Note: the PDK is modified. The flow below ran on ASAP7 with modified .lib files, in which the cells' delays, pin capacitances and power were randomly rescaled. The results are therefore not those of the original ASAP7. The other PDK files (.lef, .gds, wire RC) are unchanged.

$ cat config.mk
export PLATFORM = asap7
export DESIGN_NAME = vjtag_tx
export DESIGN_NICKNAME = d
export VERILOG_FILES = /design/src/rtl/vjtag_pkg.sv /design/src/rtl/vjtag_tx_fifo.sv /design/src/rtl/vjtag_tx.sv
export SDC_FILE = /design/constraint.sdc
export NUM_CORES = 1
export LEC_CHECK = 0
export BUFFER_PORTS_ARGS = -buffer_cell BUFx2_ASAP7_75t_R
export CAP_MARGIN = 20
export CORE_MARGIN = 0.5
export CORE_UTILIZATION = 51
export CORNER = TC
export CTS_BUF_LIST = BUFx8_ASAP7_75t_R
export DETAILED_ROUTE_END_ITERATION = 6
export PLACE_DENSITY = 0.71
export SYNTH_ARGS = -nofsm -noshare
export SYNTH_HDL_FRONTEND = slang
export SYNTH_SLANG_ARGS = --single-unit
export TC_NLDM_LIB_FILES = /design/modified/asap7sc7p5t_AO_RVT_TT_nldm_211120.lib /design/modified/asap7sc7p5t_INVBUF_RVT_TT_nldm_220122.lib /design/modified/asap7sc7p5t_OA_RVT_TT_nldm_211120.lib /design/modified/asap7sc7p5t_SIMPLE_RVT_TT_nldm_211120.lib /design/modified/asap7sc7p5t_SEQ_RVT_TT_nldm_220123.lib
$ cat constraint.sdc
# times in ps, capacitances in fF
create_clock -name tck -period 310 [get_ports tck]
set_clock_uncertainty 5 [all_clocks]
set_input_delay 31 -clock tck [delete_from_list [all_inputs] [get_ports tck]]
set_output_delay 31 -clock tck [all_outputs]
set_load 1 [all_outputs]
$ cat src/rtl/vjtag_pkg.sv
// rtl/vjtag_pkg.sv - shared constants for the virtual JTAG byte transmitter
// Frame width depends on VJTAG_TX_PARITY_EN (adds an odd-parity bit 9).
package vjtag_pkg;

    localparam int FRAME_W_NOPAR = 9;
    localparam int FRAME_W_PAR   = 10;

`ifdef VJTAG_TX_PARITY_EN
    localparam int FRAME_W = FRAME_W_PAR;
`else
    localparam int FRAME_W = FRAME_W_NOPAR;
`endif

    localparam int VALID_BIT = 0;
    localparam int DATA_LSB  = 1;
    localparam int CNT_W     = 4;
    localparam int LEVEL_W   = 5;

    localparam logic IR_SEL_TX     = 1'b1;
    localparam logic IR_SEL_BYPASS = 1'b0;

endpackage

$ cat src/rtl/vjtag_tx_fifo.sv
// rtl/vjtag_tx_fifo.sv - single-clock byte FIFO feeding the JTAG frame loader
// Push on full is dropped even if a pop happens in the same cycle.
module vjtag_tx_fifo
    import vjtag_pkg::*;
#(
    parameter int DEPTH = 4,
    parameter int AW    = (DEPTH > 1) ? $clog2(DEPTH) : 1
) (
    input  logic               clk,
    input  logic               rst_n,
    input  logic               push_i,
    input  logic [7:0]         push_data_i,
    input  logic               pop_i,
    output logic [7:0]         pop_data_o,
    output logic               full_o,
    output logic               empty_o,
    output logic [LEVEL_W-1:0] level_o
);

    logic [7:0]         mem_q [DEPTH];
    logic [AW-1:0]      wr_ptr_q;
    logic [AW-1:0]      rd_ptr_q;
    logic [LEVEL_W-1:0] level_q;
    logic               do_push;
    logic               do_pop;

    assign full_o     = (level_q == LEVEL_W'(DEPTH));
    assign empty_o    = (level_q == '0);
    assign level_o    = level_q;
    assign pop_data_o = mem_q[rd_ptr_q];
    assign do_push    = push_i & ~full_o;
    assign do_pop     = pop_i & ~empty_o;

    always_ff @(posedge clk) begin
        if (do_push && rst_n) begin
            mem_q[wr_ptr_q] <= push_data_i;
        end
    end

    // Power-of-two depth lets the pointers wrap by plain overflow.
    always_ff @(posedge clk) begin
        if (!rst_n) begin
            wr_ptr_q <= '0;
            rd_ptr_q <= '0;
            level_q  <= '0;
        end else begin
            if (do_push) begin
                wr_ptr_q <= wr_ptr_q + AW'(1);
            end
            if (do_pop) begin
                rd_ptr_q <= rd_ptr_q + AW'(1);
            end
            level_q <= level_q + LEVEL_W'(do_push) - LEVEL_W'(do_pop);
        end
    end

endmodule

$ cat src/rtl/vjtag_tx.sv
// rtl/vjtag_tx.sv - virtual JTAG TX data register: FIFO-fed framed bytes out on tdo
// Optional macro VJTAG_TX_PARITY_EN extends the frame with an odd-parity bit.
module vjtag_tx
    import vjtag_pkg::*;
#(
    parameter int FIFO_DEPTH = 4
) (
    input  logic               tck,
    input  logic               rst_n,
    input  logic               ir_in,
    input  logic               v_cdr,
    input  logic               v_sdr,
    input  logic               tdi,
    output logic               tdo,
    input  logic [7:0]         iDATA,
    input  logic               iVALID,
    output logic               oREADY,
    output logic [LEVEL_W-1:0] oLEVEL
);

    localparam logic [CNT_W-1:0] LAST_BIT = CNT_W'(FRAME_W - 1);

    logic [FRAME_W-1:0] sr_q;
    logic [FRAME_W-1:0] sr_d;
    logic [FRAME_W-1:0] frame_d;
    logic [CNT_W-1:0]   cnt_q;
    logic [CNT_W-1:0]   cnt_d;
    logic               byp_q;
    logic               tx_sel;
    logic               load;
    logic               shift;
    logic               pop;
    logic               fifo_full;
    logic               fifo_empty;
    logic [7:0]         fifo_data;

    vjtag_tx_fifo #(
        .DEPTH (FIFO_DEPTH)
    ) u_fifo (
        .clk         (tck),
        .rst_n       (rst_n),
        .push_i      (iVALID),
        .push_data_i (iDATA),
        .pop_i       (pop),
        .pop_data_o  (fifo_data),
        .full_o      (fifo_full),
        .empty_o     (fifo_empty),
        .level_o     (oLEVEL)
    );

    assign oREADY = ~fifo_full;
    assign tx_sel = (ir_in == IR_SEL_TX);
    // v_cdr dominates v_sdr and abandons any partially shifted frame.
    assign load   = tx_sel & (v_cdr | (v_sdr & (cnt_q == LAST_BIT)));
    assign shift  = tx_sel & v_sdr & ~load;
    assign pop    = load & ~fifo_empty;
    assign tdo    = tx_sel ? sr_q[0] : byp_q;

    always_comb begin
        frame_d                    = '0;
        frame_d[VALID_BIT]         = 1'b1;
        frame_d[DATA_LSB +: 8]     = fifo_data;
`ifdef VJTAG_TX_PARITY_EN
        frame_d[FRAME_W-1]         = ~^frame_d[FRAME_W-2:0];
`endif
        sr_d  = sr_q;
        cnt_d = cnt_q;
        if (load) begin
            sr_d  = pop ? frame_d : '0;
            cnt_d = '0;
        end else if (shift) begin
            sr_d  = {1'b0, sr_q[FRAME_W-1:1]};
            cnt_d = cnt_q + CNT_W'(1);
        end
    end

    always_ff @(posedge tck) begin
        if (!rst_n) begin
            sr_q  <= '0;
            cnt_q <= '0;
            byp_q <= 1'b0;
        end else begin
            sr_q  <= sr_d;
            cnt_q <= cnt_d;
            if (ir_in == IR_SEL_BYPASS) begin
                byp_q <= tdi;
            end
        end
    end

endmodule

$ cat asap7_excerpts/config.mk
# From asap7/config.mk (excerpt)
# The design's config.mk overrides what is set with ?=.
export DONT_USE_CELLS          = *x1p*_ASAP7* *xp*_ASAP7*
export DONT_USE_CELLS          += SDF* ICG*
export IO_PLACER_H             ?= M4
export IO_PLACER_V             ?= M5
export MIN_ROUTING_LAYER       ?= M2
export MIN_CLK_ROUTING_LAYER   ?= M4
export MAX_ROUTING_LAYER       ?= M7
$ cat asap7_excerpts/tech.lef
# From asap7/lef/asap7_tech_1x_201209.lef (excerpt)
LAYER M1
  TYPE ROUTING ;
  DIRECTION VERTICAL ;
  PITCH 0.036 ;
  WIDTH 0.018 ;
END M1
LAYER M2
  TYPE ROUTING ;
  DIRECTION HORIZONTAL ;
  WIDTH 0.018 ;
  PITCH 0.045 0.036 ;
END M2
LAYER M3
  TYPE ROUTING ;
  DIRECTION VERTICAL ;
  PITCH 0.036 ;
  WIDTH 0.018 ;
END M3
LAYER M4
  TYPE ROUTING ;
  DIRECTION HORIZONTAL ;
  PITCH 0.048 ;
  WIDTH 0.024 ;
END M4
LAYER M5
  TYPE ROUTING ;
  DIRECTION VERTICAL ;
  PITCH 0.048 ;
  WIDTH 0.024 ;
END M5
LAYER M6
  TYPE ROUTING ;
  DIRECTION HORIZONTAL ;
  PITCH 0.064 ;
  WIDTH 0.032 ;
END M6
LAYER M7
  TYPE ROUTING ;
  DIRECTION VERTICAL ;
  PITCH 0.064 ;
  WIDTH 0.032 ;
  TYPE ROUTING ;
  DIRECTION VERTICAL ;
END M7
# From asap7/lef/asap7sc7p5t_28_R_1x_220121a.lef (excerpt)
SITE asap7sc7p5t
  CLASS CORE ;
  SIZE 0.054 BY 0.270 ;
END asap7sc7p5t
$ cat asap7_excerpts/setRC.tcl
# From asap7/setRC.tcl (excerpt)
# Resistance in kohm and capacitance in fF, per um of wire. Final timing uses extracted values instead.
set_layer_rc -layer M2 -resistance 4.62311E-02 -capacitance 1.84542E-01
set_layer_rc -layer M3 -resistance 3.63251E-02 -capacitance 1.53955E-01
set_layer_rc -layer M4 -resistance 2.03083E-02 -capacitance 1.89434E-01
set_layer_rc -layer M5 -resistance 1.93005E-02 -capacitance 1.71593E-01
set_layer_rc -layer M6 -resistance 1.18619E-02 -capacitance 1.76146E-01
set_layer_rc -layer M7 -resistance 1.25311E-02 -capacitance 1.47030E-01
set_wire_rc -signal -resistance 3.23151E-02 -capacitance 1.73323E-01
set_wire_rc -clock -resistance 5.13971E-02 -capacitance 1.44549E-01
$ cat asap7_excerpts/modified/cells.lib
/* Modified .lib (not the original ASAP7 values) */
/* Excerpt of the modified library that the flow read. It holds, for a selection of cell families,
   the type with the most total area after synthesis (run 1). Some cells of the worst setup path
   after layout (run 1) are included. Some of that path's arcs have their delay table, with only the
   index points near the path's slews and loads. Where several tables fit an arc's edges, the
   slowest sets its delay; tables that set no delay on this path are left out. The other tables are
   samples, cut to their first index points. Units and nominal conditions, the same in each file,
   are given once. Everything else is left out. */
/* /design/modified/asap7sc7p5t_AO_RVT_TT_nldm_211120.lib (modified) */
library (asap7sc7p5t_AO_RVT_TT_nldm_211120) {
  delay_model : table_lookup;
  capacitive_load_unit (1,ff);
  leakage_power_unit : "1pW";
  time_unit : "1ps";
  voltage_unit : "1V";
  input_threshold_pct_fall : 50;
  input_threshold_pct_rise : 50;
  nom_voltage : 0.7;
  output_threshold_pct_fall : 50;
  output_threshold_pct_rise : 50;
  slew_lower_threshold_pct_fall : 10;
  slew_lower_threshold_pct_rise : 10;
  slew_upper_threshold_pct_fall : 90;
  slew_upper_threshold_pct_rise : 90;
  lu_table_template (delay_template_7x7_x1) {
    variable_1 : input_net_transition;
    variable_2 : total_output_net_capacitance;
  }
  cell (AO21x1_ASAP7_75t_R) {
    area : 0.08748;
    leakage_power () {
      value : 173.506;
    }
    pin (Y) {
      direction : output;
      function : "(A1 * A2) + (B)";
      max_capacitance : 46.08;
      timing () {
        related_pin : "A1";
        timing_sense : positive_unate;
        timing_type : combinational;
        cell_rise (delay_template_7x7_x1) {
          index_1 ("5, 10");
          index_2 ("0.72, 1.44, 2.88");
          values ( \
            "16.6602, 19.9302, 25.8721", \
            "17.7672, 21.0356, 26.9721" \
          );
        }
      }
    }
    pin (A1) {
      direction : input;
      capacitance : 0.500422;
    }
    pin (A2) {
      direction : input;
      capacitance : 0.513018;
    }
    pin (B) {
      direction : input;
      capacitance : 0.513663;
    }
  }
}
/* /design/modified/asap7sc7p5t_INVBUF_RVT_TT_nldm_220122.lib (modified) */
library (asap7sc7p5t_INVBUF_RVT_TT_nldm_211120) {
  lu_table_template (delay_template_7x7_x1) {
    variable_1 : input_net_transition;
    variable_2 : total_output_net_capacitance;
  }
  cell (BUFx6f_ASAP7_75t_R) {
    area : 0.1458;
    leakage_power () {
      value : 605.723;
    }
    pin (Y) {
      direction : output;
      function : "A";
      max_capacitance : 184.32;
      timing () {
        related_pin : "A";
        timing_sense : positive_unate;
        timing_type : combinational;
        cell_rise (delay_template_7x7_x1) {
          index_1 ("5, 10");
          index_2 ("2.88, 5.76, 11.52");
          values ( \
            "14.2482, 16.5971, 20.722", \
            "15.9273, 18.2713, 22.4021" \
          );
        }
      }
    }
    pin (A) {
      direction : input;
      capacitance : 1.03447;
    }
  }
  cell (INVx1_ASAP7_75t_R) {
    area : 0.04374;
    leakage_power () {
      value : 54.7399;
    }
    pin (Y) {
      direction : output;
      function : "!A";
      max_capacitance : 46.08;
      timing () {
        related_pin : "A";
        timing_sense : negative_unate;
        timing_type : combinational;
        cell_fall (delay_template_7x7_x1) {
          index_1 ("5, 10, 20, 40");
          index_2 ("0.72, 1.44, 2.88");
          values ( \
            "4.14357, 5.79339, 9.02389", \
            "5.32198, 7.01012, 10.2374", \
            "6.97321, 9.22827, 12.6972", \
            "9.15561, 12.2976, 16.9624" \
          );
        }
      }
    }
    pin (A) {
      direction : input;
      capacitance : 0.669522;
    }
  }
}
/* /design/modified/asap7sc7p5t_OA_RVT_TT_nldm_211120.lib (modified) */
library (asap7sc7p5t_OA_RVT_TT_nldm_211120) {
  lu_table_template (delay_template_7x7_x1) {
    variable_1 : input_net_transition;
    variable_2 : total_output_net_capacitance;
  }
  power_lut_template (power_template_7x7_x1) {
    variable_1 : input_transition_time;
    variable_2 : total_output_net_capacitance;
  }
  cell (OA211x2_ASAP7_75t_R) {
    area : 0.11664;
    leakage_power () {
      value : 194.889;
    }
    pin (Y) {
      direction : output;
      function : "(A1 * B * C) + (A2 * B * C)";
      max_capacitance : 92.16;
      internal_power () {
        related_pin : "C";
        when : "(!A1 * A2 * B)";
        rise_power (power_template_7x7_x1) {
          index_1 ("5, 10, 20");
          index_2 ("1.44, 2.88, 5.76");
          values ( \
            "0.184276, 0.190328, 0.198062", \
            "0.182345, 0.188535, 0.1968", \
            "0.180971, 0.186685, 0.194453" \
          );
        }
      }
    }
    pin (A1) {
      direction : input;
      capacitance : 0.47833;
    }
    pin (A2) {
      direction : input;
      capacitance : 0.50657;
    }
    pin (B) {
      direction : input;
      capacitance : 0.385936;
    }
    pin (C) {
      direction : input;
      capacitance : 0.396365;
    }
  }
  cell (OA21x2_ASAP7_75t_R) {
    area : 0.10206;
    pin (Y) {
      direction : output;
      function : "(A1 * B) + (A2 * B)";
      max_capacitance : 92.16;
      timing () {
        related_pin : "A2";
        timing_sense : positive_unate;
        timing_type : combinational;
        cell_rise (delay_template_7x7_x1) {
          index_1 ("10, 20");
          index_2 ("1.44, 2.88, 5.76");
          values ( \
            "21.3001, 24.8637, 31.0329", \
            "24.3291, 27.9252, 34.0884" \
          );
        }
      }
    }
    pin (A1) {
      direction : input;
      capacitance : 0.54359;
    }
    pin (A2) {
      direction : input;
      capacitance : 0.573193;
    }
    pin (B) {
      direction : input;
      capacitance : 0.561201;
    }
  }
}
/* /design/modified/asap7sc7p5t_SIMPLE_RVT_TT_nldm_211120.lib (modified) */
library (asap7sc7p5t_SIMPLE_RVT_TT_nldm_211120) {
  lu_table_template (delay_template_7x7_x1) {
    variable_1 : input_net_transition;
    variable_2 : total_output_net_capacitance;
  }
  power_lut_template (power_template_7x7_x1) {
    variable_1 : input_transition_time;
    variable_2 : total_output_net_capacitance;
  }
  cell (AND2x2_ASAP7_75t_R) {
    area : 0.08748;
    pin (Y) {
      direction : output;
      function : "(A * B)";
      max_capacitance : 92.16;
      timing () {
        related_pin : "B";
        timing_sense : positive_unate;
        timing_type : combinational;
        cell_rise (delay_template_7x7_x1) {
          index_1 ("5, 10");
          index_2 ("1.44, 2.88, 5.76");
          values ( \
            "15.316, 18.1698, 23.1412", \
            "16.6232, 19.4714, 24.4251" \
          );
        }
      }
    }
    pin (A) {
      direction : input;
      capacitance : 0.386661;
    }
    pin (B) {
      direction : input;
      capacitance : 0.421058;
    }
  }
  cell (AND3x1_ASAP7_75t_R) {
    area : 0.08748;
    leakage_power () {
      value : 128.973;
    }
    pin (Y) {
      direction : output;
      function : "(A * B * C)";
      max_capacitance : 46.08;
    }
    pin (A) {
      direction : input;
      capacitance : 0.471804;
    }
    pin (B) {
      direction : input;
      capacitance : 0.442412;
    }
    pin (C) {
      direction : input;
      capacitance : 0.441832;
    }
  }
  cell (FAx1_ASAP7_75t_R) {
    area : 0.20412;
    leakage_power () {
      value : 328.893;
    }
    pin (CON) {
      direction : output;
      function : "(!A * !B) + (!A * !CI) + (!B * !CI)";
      max_capacitance : 46.08;
      timing () {
        related_pin : "CI";
        timing_sense : negative_unate;
        timing_type : combinational;
        when : "(!A * B)";
        cell_rise (delay_template_7x7_x1) {
          index_1 ("5, 10, 20");
          index_2 ("0.72, 1.44, 2.88, 5.76");
          values ( \
            "18.1586, 23.8716, 35.0643, 57.2351", \
            "19.6709, 25.36, 36.5619, 58.9408", \
            "22.6285, 28.4031, 39.5897, 61.9291" \
          );
        }
      }
    }
    pin (SN) {
      direction : output;
      function : "(A * B * !CI) + (A * !B * CI) + (!A * B * CI) + (!A * !B * !CI)";
      max_capacitance : 46.08;
    }
    pin (A) {
      direction : input;
      capacitance : 1.57119;
    }
    pin (B) {
      direction : input;
      capacitance : 1.71717;
    }
    pin (CI) {
      direction : input;
      capacitance : 1.28524;
    }
  }
  cell (NAND2x1_ASAP7_75t_R) {
    area : 0.08748;
    leakage_power () {
      value : 99.4467;
    }
    pin (Y) {
      direction : output;
      function : "(!A) + (!B)";
      max_capacitance : 46.08;
      timing () {
        related_pin : "A";
        timing_sense : negative_unate;
        timing_type : combinational;
        cell_rise (delay_template_7x7_x1) {
          index_1 ("5, 10, 20");
          index_2 ("0.72, 1.44, 2.88");
          values ( \
            "7.26397, 9.33891, 13.386", \
            "8.46475, 10.6078, 14.6413", \
            "11.0255, 13.1281, 17.2117" \
          );
        }
      }
      internal_power () {
        related_pin : "B";
        rise_power (power_template_7x7_x1) {
          index_1 ("5, 10");
          index_2 ("0.72, 1.44");
          values ( \
            "0.188078, 0.19556", \
            "0.180679, 0.186541" \
          );
        }
      }
    }
    pin (A) {
      direction : input;
      capacitance : 0.92087;
    }
    pin (B) {
      direction : input;
      capacitance : 0.921008;
    }
  }
  cell (NOR2x1_ASAP7_75t_R) {
    area : 0.08748;
    leakage_power () {
      value : 114.067;
    }
    pin (Y) {
      direction : output;
      function : "(!A * !B)";
      max_capacitance : 46.08;
    }
    pin (A) {
      direction : input;
      capacitance : 0.791074;
    }
    pin (B) {
      direction : input;
      capacitance : 0.803572;
    }
  }
  cell (NOR3x1_ASAP7_75t_R) {
    area : 0.16038;
    pin (Y) {
      direction : output;
      function : "(!A * !B * !C)";
      max_capacitance : 46.08;
      timing () {
        related_pin : "B";
        timing_sense : negative_unate;
        timing_type : combinational;
        cell_fall (delay_template_7x7_x1) {
          index_1 ("10, 20");
          index_2 ("0.72, 1.44");
          values ( \
            "12.1447, 14.6416", \
            "15.4353, 18.0565" \
          );
        }
      }
    }
    pin (A) {
      direction : input;
      capacitance : 1.03951;
    }
    pin (B) {
      direction : input;
      capacitance : 1.00979;
    }
    pin (C) {
      direction : input;
      capacitance : 0.975808;
    }
  }
  cell (OR2x2_ASAP7_75t_R) {
    area : 0.08748;
    pin (Y) {
      direction : output;
      function : "(A) + (B)";
      max_capacitance : 92.16;
      timing () {
        related_pin : "B";
        timing_sense : positive_unate;
        timing_type : combinational;
        cell_rise (delay_template_7x7_x1) {
          index_1 ("10, 20, 40");
          index_2 ("1.44, 2.88, 5.76");
          values ( \
            "16.2531, 19.122, 24.1679", \
            "19.0338, 21.8273, 26.859", \
            "23.6607, 26.5139, 31.5971" \
          );
        }
      }
    }
    pin (A) {
      direction : input;
      capacitance : 0.511784;
    }
    pin (B) {
      direction : input;
      capacitance : 0.525972;
    }
  }
  cell (OR3x1_ASAP7_75t_R) {
    area : 0.08748;
    leakage_power () {
      value : 177.816;
    }
    pin (Y) {
      direction : output;
      function : "(A) + (B) + (C)";
      max_capacitance : 46.08;
    }
    pin (A) {
      direction : input;
      capacitance : 0.597424;
    }
    pin (B) {
      direction : input;
      capacitance : 0.558593;
    }
    pin (C) {
      direction : input;
      capacitance : 0.558881;
    }
  }
  cell (XNOR2x2_ASAP7_75t_R) {
    area : 0.16038;
    leakage_power () {
      value : 413.94;
    }
    pin (Y) {
      direction : output;
      function : "(A * B) + (!A * !B)";
      max_capacitance : 92.16;
      timing () {
        related_pin : "B";
        timing_sense : negative_unate;
        timing_type : combinational;
        when : "!A";
        cell_rise (delay_template_7x7_x1) {
          index_1 ("5, 10, 20");
          index_2 ("1.44, 2.88, 5.76");
          values ( \
            "24.2528, 27.0929, 32.2587", \
            "25.5742, 28.3953, 33.5621", \
            "28.1411, 30.9836, 36.1516" \
          );
        }
      }
    }
    pin (A) {
      direction : input;
      capacitance : 0.87539;
    }
    pin (B) {
      direction : input;
      capacitance : 0.846313;
    }
  }
}
/* /design/modified/asap7sc7p5t_SEQ_RVT_TT_nldm_220123.lib (modified) */
library (asap7sc7p5t_SEQ_RVT_TT_nldm_220123) {
  lu_table_template (delay_template_7x7) {
    variable_1 : input_net_transition;
    variable_2 : total_output_net_capacitance;
  }
  power_lut_template (passive_power_template_7x1) {
    variable_1 : input_transition_time;
  }
  cell (DFFHQNx1_ASAP7_75t_R) {
    area : 0.2916;
    leakage_power () {
      value : 215.953;
    }
    pin (QN) {
      direction : output;
      function : "IQN";
      max_capacitance : 46.08;
      timing () {
        related_pin : "CLK";
        timing_sense : non_unate;
        timing_type : rising_edge;
        cell_rise (delay_template_7x7) {
          index_1 ("10, 20");
          index_2 ("2.88, 5.76");
          values ( \
            "41.1566, 50.0715", \
            "43.34, 52.2556" \
          );
        }
      }
    }
    pin (CLK) {
      direction : input;
      capacitance : 0.450999;
      internal_power () {
        when : "(!D * !QN)";
        fall_power (passive_power_template_7x1) {
          index_1 ("5, 10");
          values ( \
            "0.321349, 0.319427" \
          );
        }
      }
    }
    pin (D) {
      direction : input;
      capacitance : 0.530881;
    }
    ff (IQN,IQNN) {
      clocked_on : "CLK";
      next_state : "!D";
    }
  }
}
Results with the modified .lib:
* Cells and area after synthesis (run 1), for the excerpt's cell types
** Cells by type
- DFFHQNx1 :: number 57, total area 16.621 µm²
- NAND2x1 :: number 39, total area 3.412 µm²
- OA211x2 :: number 24, total area 2.799 µm²
- OA21x2 :: number 26, total area 2.654 µm²
- AO21x1 :: number 23, total area 2.012 µm²
- NOR2x1 :: number 19, total area 1.662 µm²
- INVx1 :: number 30, total area 1.312 µm²
- BUFx6f :: number 6, total area 0.875 µm²
- XNOR2x2 :: number 5, total area 0.802 µm²
- AND3x1 :: number 9, total area 0.787 µm²
- AND2x2 :: number 7, total area 0.612 µm²
- OR3x1 :: number 6, total area 0.525 µm²
- NOR3x1 :: number 3, total area 0.481 µm²
- FAx1 :: number 1, total area 0.204 µm²
- OR2x2 :: number 2, total area 0.175 µm²
- other types (16) :: number 51, total area 6.153 µm²
- all cells :: number 308, total area 41.086 µm²

* Cell delays on the worst setup path of the routed design (run 1)
Loads are pin plus wire capacitance. Wire resistance can move a delay away from a plain table lookup.
** Start of the path
- Kind :: register -> register
- Clock arrival at the launching flip-flop :: 48.7 ps
** Arc by arc
- DFFHQNx1 :: pins CLK->QN, edge in and out rise->rise, input wire delay 0.0 ps, input slew 14.3 ps, load 5.05 fF, cell delay 48.5 ps
- AND5x1 :: pins E->Y, edge in and out rise->rise, input wire delay 0.5 ps, input slew 38.4 ps, load 1.79 fF, cell delay 38.9 ps
- OR2x2 :: pins B->Y, edge in and out rise->rise, input wire delay 0.3 ps, input slew 20.1 ps, load 2.82 fF, cell delay 21.6 ps
- OA21x2 :: pins A2->Y, edge in and out rise->rise, input wire delay 0.3 ps, input slew 14.4 ps, load 2.75 fF, cell delay 25.8 ps
- NOR3x1 :: pins B->Y, edge in and out rise->fall, input wire delay 0.2 ps, input slew 17.8 ps, load 1.37 fF, cell delay 17.0 ps
- FAx1 :: pins CI->CON, edge in and out fall->rise, input wire delay 0.1 ps, input slew 19.3 ps, load 2.18 fF, cell delay 33.9 ps
- AND4x1 :: pins D->Y, edge in and out rise->rise, input wire delay 0.1 ps, input slew 55.5 ps, load 0.81 fF, cell delay 29.0 ps
- INVx1 :: pins A->Y, edge in and out rise->fall, input wire delay 0.1 ps, input slew 12.5 ps, load 0.47 fF, cell delay 5.1 ps
- AND2x2 :: pins A->Y, edge in and out fall->fall, input wire delay 0.0 ps, input slew 4.7 ps, load 0.86 fF, cell delay 14.7 ps
- XNOR2x2 :: pins B->Y, edge in and out fall->rise, input wire delay 0.0 ps, input slew 6.3 ps, load 0.43 fF, cell delay 22.6 ps
- AND2x2 :: pins B->Y, edge in and out rise->rise, input wire delay 0.0 ps, input slew 7.1 ps, load 0.59 fF, cell delay 14.2 ps
** End of the path
- Arrival :: 321.6 ps
- Data required time :: 347.4 ps
- Slack :: 25.8 ps

Results with the modified .lib:
==> flow_metrics.tcl, run 1 <==
set metrics [dict create \
    ios 22 \
    syn_inst 308 \
    drive_above_1_share_pct 35.24 \
    rsz0062_at_grt "no" \
    ys.warnings.count 1 \
    arrival_ps 322 \
    rows 33 \
    cts_inserted_buffers 9 \
    critPathTopFamily "simple AND/OR/NAND/NOR gates" \
    hold_class "primary input to flip-flop" \
    grtUsageTotal_pct 8.280 \
    grt_max_degree 33 \
    synth-seq-cells 57 \
    port_buffers 21 \
    critPathLaunchType "flip-flop" \
    tns_ps 0 \
    status "complete, no violations" \
    core_area_um2 79.39 \
    grt_overflow 0 \
    async_flop_share_pct 0 \
    total_power_uw 735.6 \
    dieArea_um2 99.50 \
    hold_viol 0 \
    synth_top_area_share_pct 40.45 \
    vias 2583 \
    slew_headroom_pct 62.57 \
    via_per_inst 6.490 \
    slowest_stage "DFFHQNx1" \
    insertedDiodeCount 0 \
    path_cells "AND5x1 -> OR2x2 -> OA21x2 -> NOR3x1 -> FAx1 -> AND4x1 -> INVx1 -> AND2x2 -> XNOR2x2 -> AND2x2" \
    cts_buffer_depth 2 \
    ctsHoldBuffers 0 \
    grt_pass1_vias 2401 \
    fillers 450 \
    root_buffer "BUFx8" \
    die_y_um 9.975 \
    yosys.area.top_type "DFFHQNx1" \
    yosysSeqAreaShare_pct 40.45 \
    critPathKind "flip-flop to flip-flop" \
    slew_violations 0 \
    cts_resized 0 \
    fin_crit_ps 284.2 \
    critPathMostFrequentCell "AND2x2" \
    dp_hpwl_um 427.8 \
    maxCapViolCount 0 \
    clock_latency_ps 49 \
    worst_pin_slew_ps 119.8 \
    antenna_left 0 \
    yosysMostFrequentCell "DFFHQNx1" \
    area_delta_synth_final_pct 9.086 \
    drt_iter0_markers 54 \
    die_w_um 9.975 \
    synth_common_cells "57 x DFFHQNx1, 39 x NAND2x1, 30 x INVx1" \
    max_freq_ghz 3.519 \
    drc_errors 0 \
    power.density_nw_per_um2 16410 \
    stdcell_area_um2 44.82 \
    fin_crit_sh_pct 91.67 \
    clkSlewWorstSetupHoldPaths_ps 15 \
    syn_area_um2 41.09 \
    ir_drop_mv 3.558 \
    postSynthAreaPerCell_um2 0.1334 \
    grt_pass1_wl_um 1043 \
    fin_util_pct 56.46 \
    slowest_delay_ps 49 \
    htreeDepth 3 \
    syn_nets 324 \
    ys_top_cells_by_area "DFFHQNx1 40%, NAND2x1 8.3%, OA211x2 6.8%" \
    gp_congestion 0.5126 \
    dpl_cell_area_um2 42.72 \
    worst_setup_path_end_kind "flip-flop" \
    cts_tree "built" \
    firstDrtPassIters 3 \
    nets 343 \
    required_ps 347 \
    wl_per_cell_um 1.565 \
    drt-total-wl_um 623 \
    cts.sink_count 57 \
    initial_core_util_pct 51.75 \
    worst-path-buf-inv 1 \
    cts_setup_buffers 0 \
    p_leak_nw 43.86 \
    setup_violations 0 \
    synth_cell_types 31 \
    crit_fanout 7 \
    synth_ff_type "DFFHQNx1" \
]
==> layer usage <==
| metal | track usage (%) | wire (um) | up-vias | part of all wire, % |
|---|---|---|---|---|
| M2 | 19.16 | 269 | 1395 | 43 |
| M6 | 0 | 0 | 0 | 0 |
| M7 | 0 | 0 | - | 0 |
| M3 | 16.49 | 306 | 95 | 49 |
| M4 | 2.100 | 36 | 14 | 5.8 |
| M5 | 2.522 | 12 | 0 | 1.9 |
| M1 | - | - | 1079 | - |
==> cells by family after synthesis <==
| family | Yosys count | synth area share [%] |
|---|---|---|
| buffers and inverters | 52 | 9.546 |
| xor gates and xnor gates | 7 | 2.732 |
| adders and majority gates | 1 | 0.4968 |
| and+or+nand+nor | 98 | 22.21 |
| AOI/OAI and AO/OA | 93 | 24.56 |
| DFF | 57 | 40.45 |
==> registers in the layout, summed over array words and instances (netlist names), named ones only <==
| name | cells |
|---|---|
| cnt_q | 4 |
| u_fifo.mem_q | 32 |
| u_fifo.rd_ptr_q | 2 |
| u_fifo.wr_ptr_q | 2 |
| sr_q | 9 |
| u_fifo.level_o | 5 |
| byp_q | 1 |
==> worst register-to-register path, stage by stage (launching register included) <==
cell	delay [ps]
DFFHQNx1	49
AND5x1	39
OR2x2	22
OA21x2	26
NOR3x1	17
FAx1	34
AND4x1	29
INVx1	5
AND2x2	15
XNOR2x2	23
AND2x2	14
==> cell usage in the layout, fill, tap and decap left out <==
cell type  instances
AND4x2             2
NAND2x1           39
AND3x1             9
INVx2              1
OR4x1              3
OR3x1              6
BUFx2             21
OAI21x1            9
AND4x1             6
AO21x2             2
AO21x1            23
OA21x2            26
AOI21x1            3
AND2x2             7
INVx1             30
OA211x2           24
AND5x1             1
BUFx8              9
AOI211x1           5
AO221x1            1
DFFHQNx1          57
AND3x4             1
INVx4              3
XNOR2x2            5
OR2x2              2
XOR2x2             2
NOR2x1            19
INVx3              4
BUFx3              8
FAx1               1
NOR3x1             3
==> path summary, 6_finish.rpt <==
check / startpoint / to / slack [ps] / depth (start not counted)
hold / removal: iDATA[3] / u_fifo.mem_q[1][3]$_DFFE_PP_ / 6 / 2
setup reg to reg: u_fifo.level_o[3]$_SDFF_PN0_ / u_fifo.level_o[4]$_SDFF_PN0_ / 26 / 10
setup / recovery: u_fifo.level_o[3]$_SDFF_PN0_ / u_fifo.level_o[4]$_SDFF_PN0_ / 26 / 10
hold reg to reg: sr_q[1]$_SDFFE_PN0P_ / sr_q[1]$_SDFFE_PN0P_ / 38 / 1
==> layout make-up <==
| type | count | area [um^2] | area share (%) |
|---|---|---|---|
| clock buffer | 9 | 1.575 | 3.513 |
| inverter | 31 | 1.400 | 3.123 |
| timing repair buffer | 29 | 2.231 | 4.977 |
| sequential | 57 | 16.62 | 37.09 |
| tap | 66 | 1.925 | 4.294 |
| clock inverter | 7 | 0.5249 | 1.171 |
| multi-input combinational | 199 | 20.54 | 45.84 |
==> through the flow <==
step	std cells	setup slack, ps	hold slack (ps)
after floorplan	308	23.47	35.59
after global placement	382	32.25	36.89
after detailed placement	382	28.14	37.36
after CTS	398	26.95	5.773
after global routing	398	17.67	5.653
final	398	25.83	6.320
==> power by group <==
part	internal (mW)	switching, mW	total [mW]
Clock	0.0837	0.0891	0.173
Combinational	0.172	0.135	0.307
Sequential	0.199	0.0560	0.255
Total	0.455	0.280	0.736
Power figures use the tool's default switching activity.
==> run 2: changes to the inputs <==
- CORE_UTILIZATION: 51 -> 55
- PLACE_DENSITY: 0.71 -> 0.76
- REMOVE_ABC_BUFFERS: unset -> 1
Results with the modified .lib:
==> flow_metrics.tcl, run 2 (synthesis results as in run 1) <==
set metrics [dict create \
    largest_reg_flops 32 \
    tns_ps 0 \
    fin_ws_ps 27.08 \
    die_w_um 9.643 \
    maxCapViolCount 0 \
    drt_iter0_markers 52 \
    drc_errors 0 \
    worst_pin_slew_ps 117.6 \
    max_freq_ghz 3.535 \
    cts.sink_count 57 \
    slowest_delay_ps 48 \
    slew_headroom_pct 63.26 \
    antenna_left 0 \
    drt-total-wl_um 610 \
    place_ws_ps 26.57 \
    firstDrtPassIters 3 \
    worst_setup_path_end_kind "flip-flop" \
    r2r_cells 10 \
    critPathMostFrequentCell "AND2x2" \
    p_int_uw 462.6 \
    layout_common_cells "57 x DFFHQNx1, 39 x NAND2x1, 31 x INVx1, 26 x OA21x2, 24 x OA211x2" \
    worstHoldPathCells 2 \
    grtUsageTotal_pct 9.021 \
    cts_setup_buffers 0 \
    hold_viol 0 \
    via_per_inst 6.527 \
    pwr-share-comb_pct 41.6 \
    grt_overflow 0 \
    port_buffers 21 \
    crit_fanout 7 \
    initial_core_util_pct 57.17 \
    cts_resized 0 \
    setup_violations 0 \
    p_clk_share_pct 23.7 \
    path_cells "AND5x1 -> OR2x2 -> OA21x2 -> NOR3x1 -> FAx1 -> AND4x1 -> INVx1 -> AND2x2 -> XNOR2x2 -> AND2x2" \
    hold_ws_ps 6.085 \
    die_y_um 9.643 \
    cts_inserted_buffers 9 \
    clock_latency_ps 49 \
    root_buffer "BUFx8" \
    vias 2565 \
    arrival_ps 320 \
    grt_max_degree 23 \
    ios 22 \
    wl_per_cell_um 1.552 \
    rsz0062_at_grt "no" \
    dieArea_um2 92.99 \
    grt_pass1_vias 2385 \
    final_common_cell "DFFHQNx1" \
    power.density_nw_per_um2 16540 \
    sw_frac_of_total_pct 37.48 \
    rows 31 \
    ir_drop_mv 3.598 \
    ctsHoldBuffers 0 \
    cts_tree "built" \
    core_area_um2 71.86 \
    p_seq_share_pct 34.7 \
    critPathLaunchType "flip-flop" \
    critPathKind "flip-flop to flip-flop" \
    nets 342 \
    status "complete, no violations" \
    cts_buffer_depth 2 \
    drive_above_1_share_pct 34.74 \
    p_leak_nw 44.20 \
    gp_congestion 0.5056 \
    fin_crit_sh_pct 91.27 \
    area_delta_synth_final_pct 8.873 \
    top_register "u_fifo.mem_q" \
    slowest_stage "DFFHQNx1" \
    fin_util_pct 62.24 \
    slew_violations 0 \
    dp_hpwl_um 423.8 \
    clkSlewWorstSetupHoldPaths_ps 14 \
    p_sw_uw 277.4 \
    htreeDepth 3 \
    fin_crit_ps 282.9 \
    grt_pass1_wl_um 1040 \
    required_ps 347 \
    hold_class "primary input to flip-flop" \
    insertedDiodeCount 0 \
]
run 2: path summary, 6_finish.rpt:
check | from | end | slack [ps]
worst max-delay path | u_fifo.level_o[3]$_SDFF_PN0_ | u_fifo.level_o[4]$_SDFF_PN0_ | 27
worst min-delay path | iDATA[7] | u_fifo.mem_q[1][7]$_DFFE_PP_ | 6
worst min register to register | sr_q[3]$_SDFFE_PN0P_ | sr_q[3]$_SDFFE_PN0P_ | 37
worst max register to register | u_fifo.level_o[3]$_SDFF_PN0_ | u_fifo.level_o[4]$_SDFF_PN0_ | 27
run 2: stage by stage:
stage	instances	cell area [um^2]	power, mW
3_5_place_dp	377	42.57	0.5681
6_report	393	44.73	0.7401
2_1_floorplan	287	38.56	0.5220
3_3_place_gp	377	42.57	0.5649
4_1_cts	393	44.73	0.7432
5_1_grt	393	44.73	0.7732
run 2: area by class of cell:
type,count,area (um^2)
fillers,390,27.13
multi-input cells,199,20.54
flip-flops and latches,57,16.62
repair buffers,28,2.202
well taps,62,1.808
clock buffers,10,1.750
inverters,31,1.400
clock inverters,6,0.4082
run 2: power groups by stage:
stage               clock network [mW]  registers, mW  logic, mW
floorplan                            0          0.260      0.262
global placement                     0          0.260      0.305
detailed placement                   0          0.260      0.308
CTS                              0.176          0.257      0.310
global route                     0.185          0.262      0.326
finish                           0.175          0.257      0.308
run 2: layer usage:
layer	vias up	GRT usage, %	wire (um)
M7	-	0	0
M6	0	0	0
M5	0	2.927	10
M4	15	2.681	37
M3	90	16.74	284
M2	1383	21.88	278
M1	1077	-	-
run 2: worst max-delay path: cells and delay by family, from the launching register on:
family / cells / cell delay [ps]
AOI/OAI and AO/OA: 1 / 27
xor gates and xnor gates: 1 / 23
adders and majority gates: 1 / 33
buffers and inverters: 1 / 5
DFF: 1 / 48
and+or+nand+nor: 6 / 135
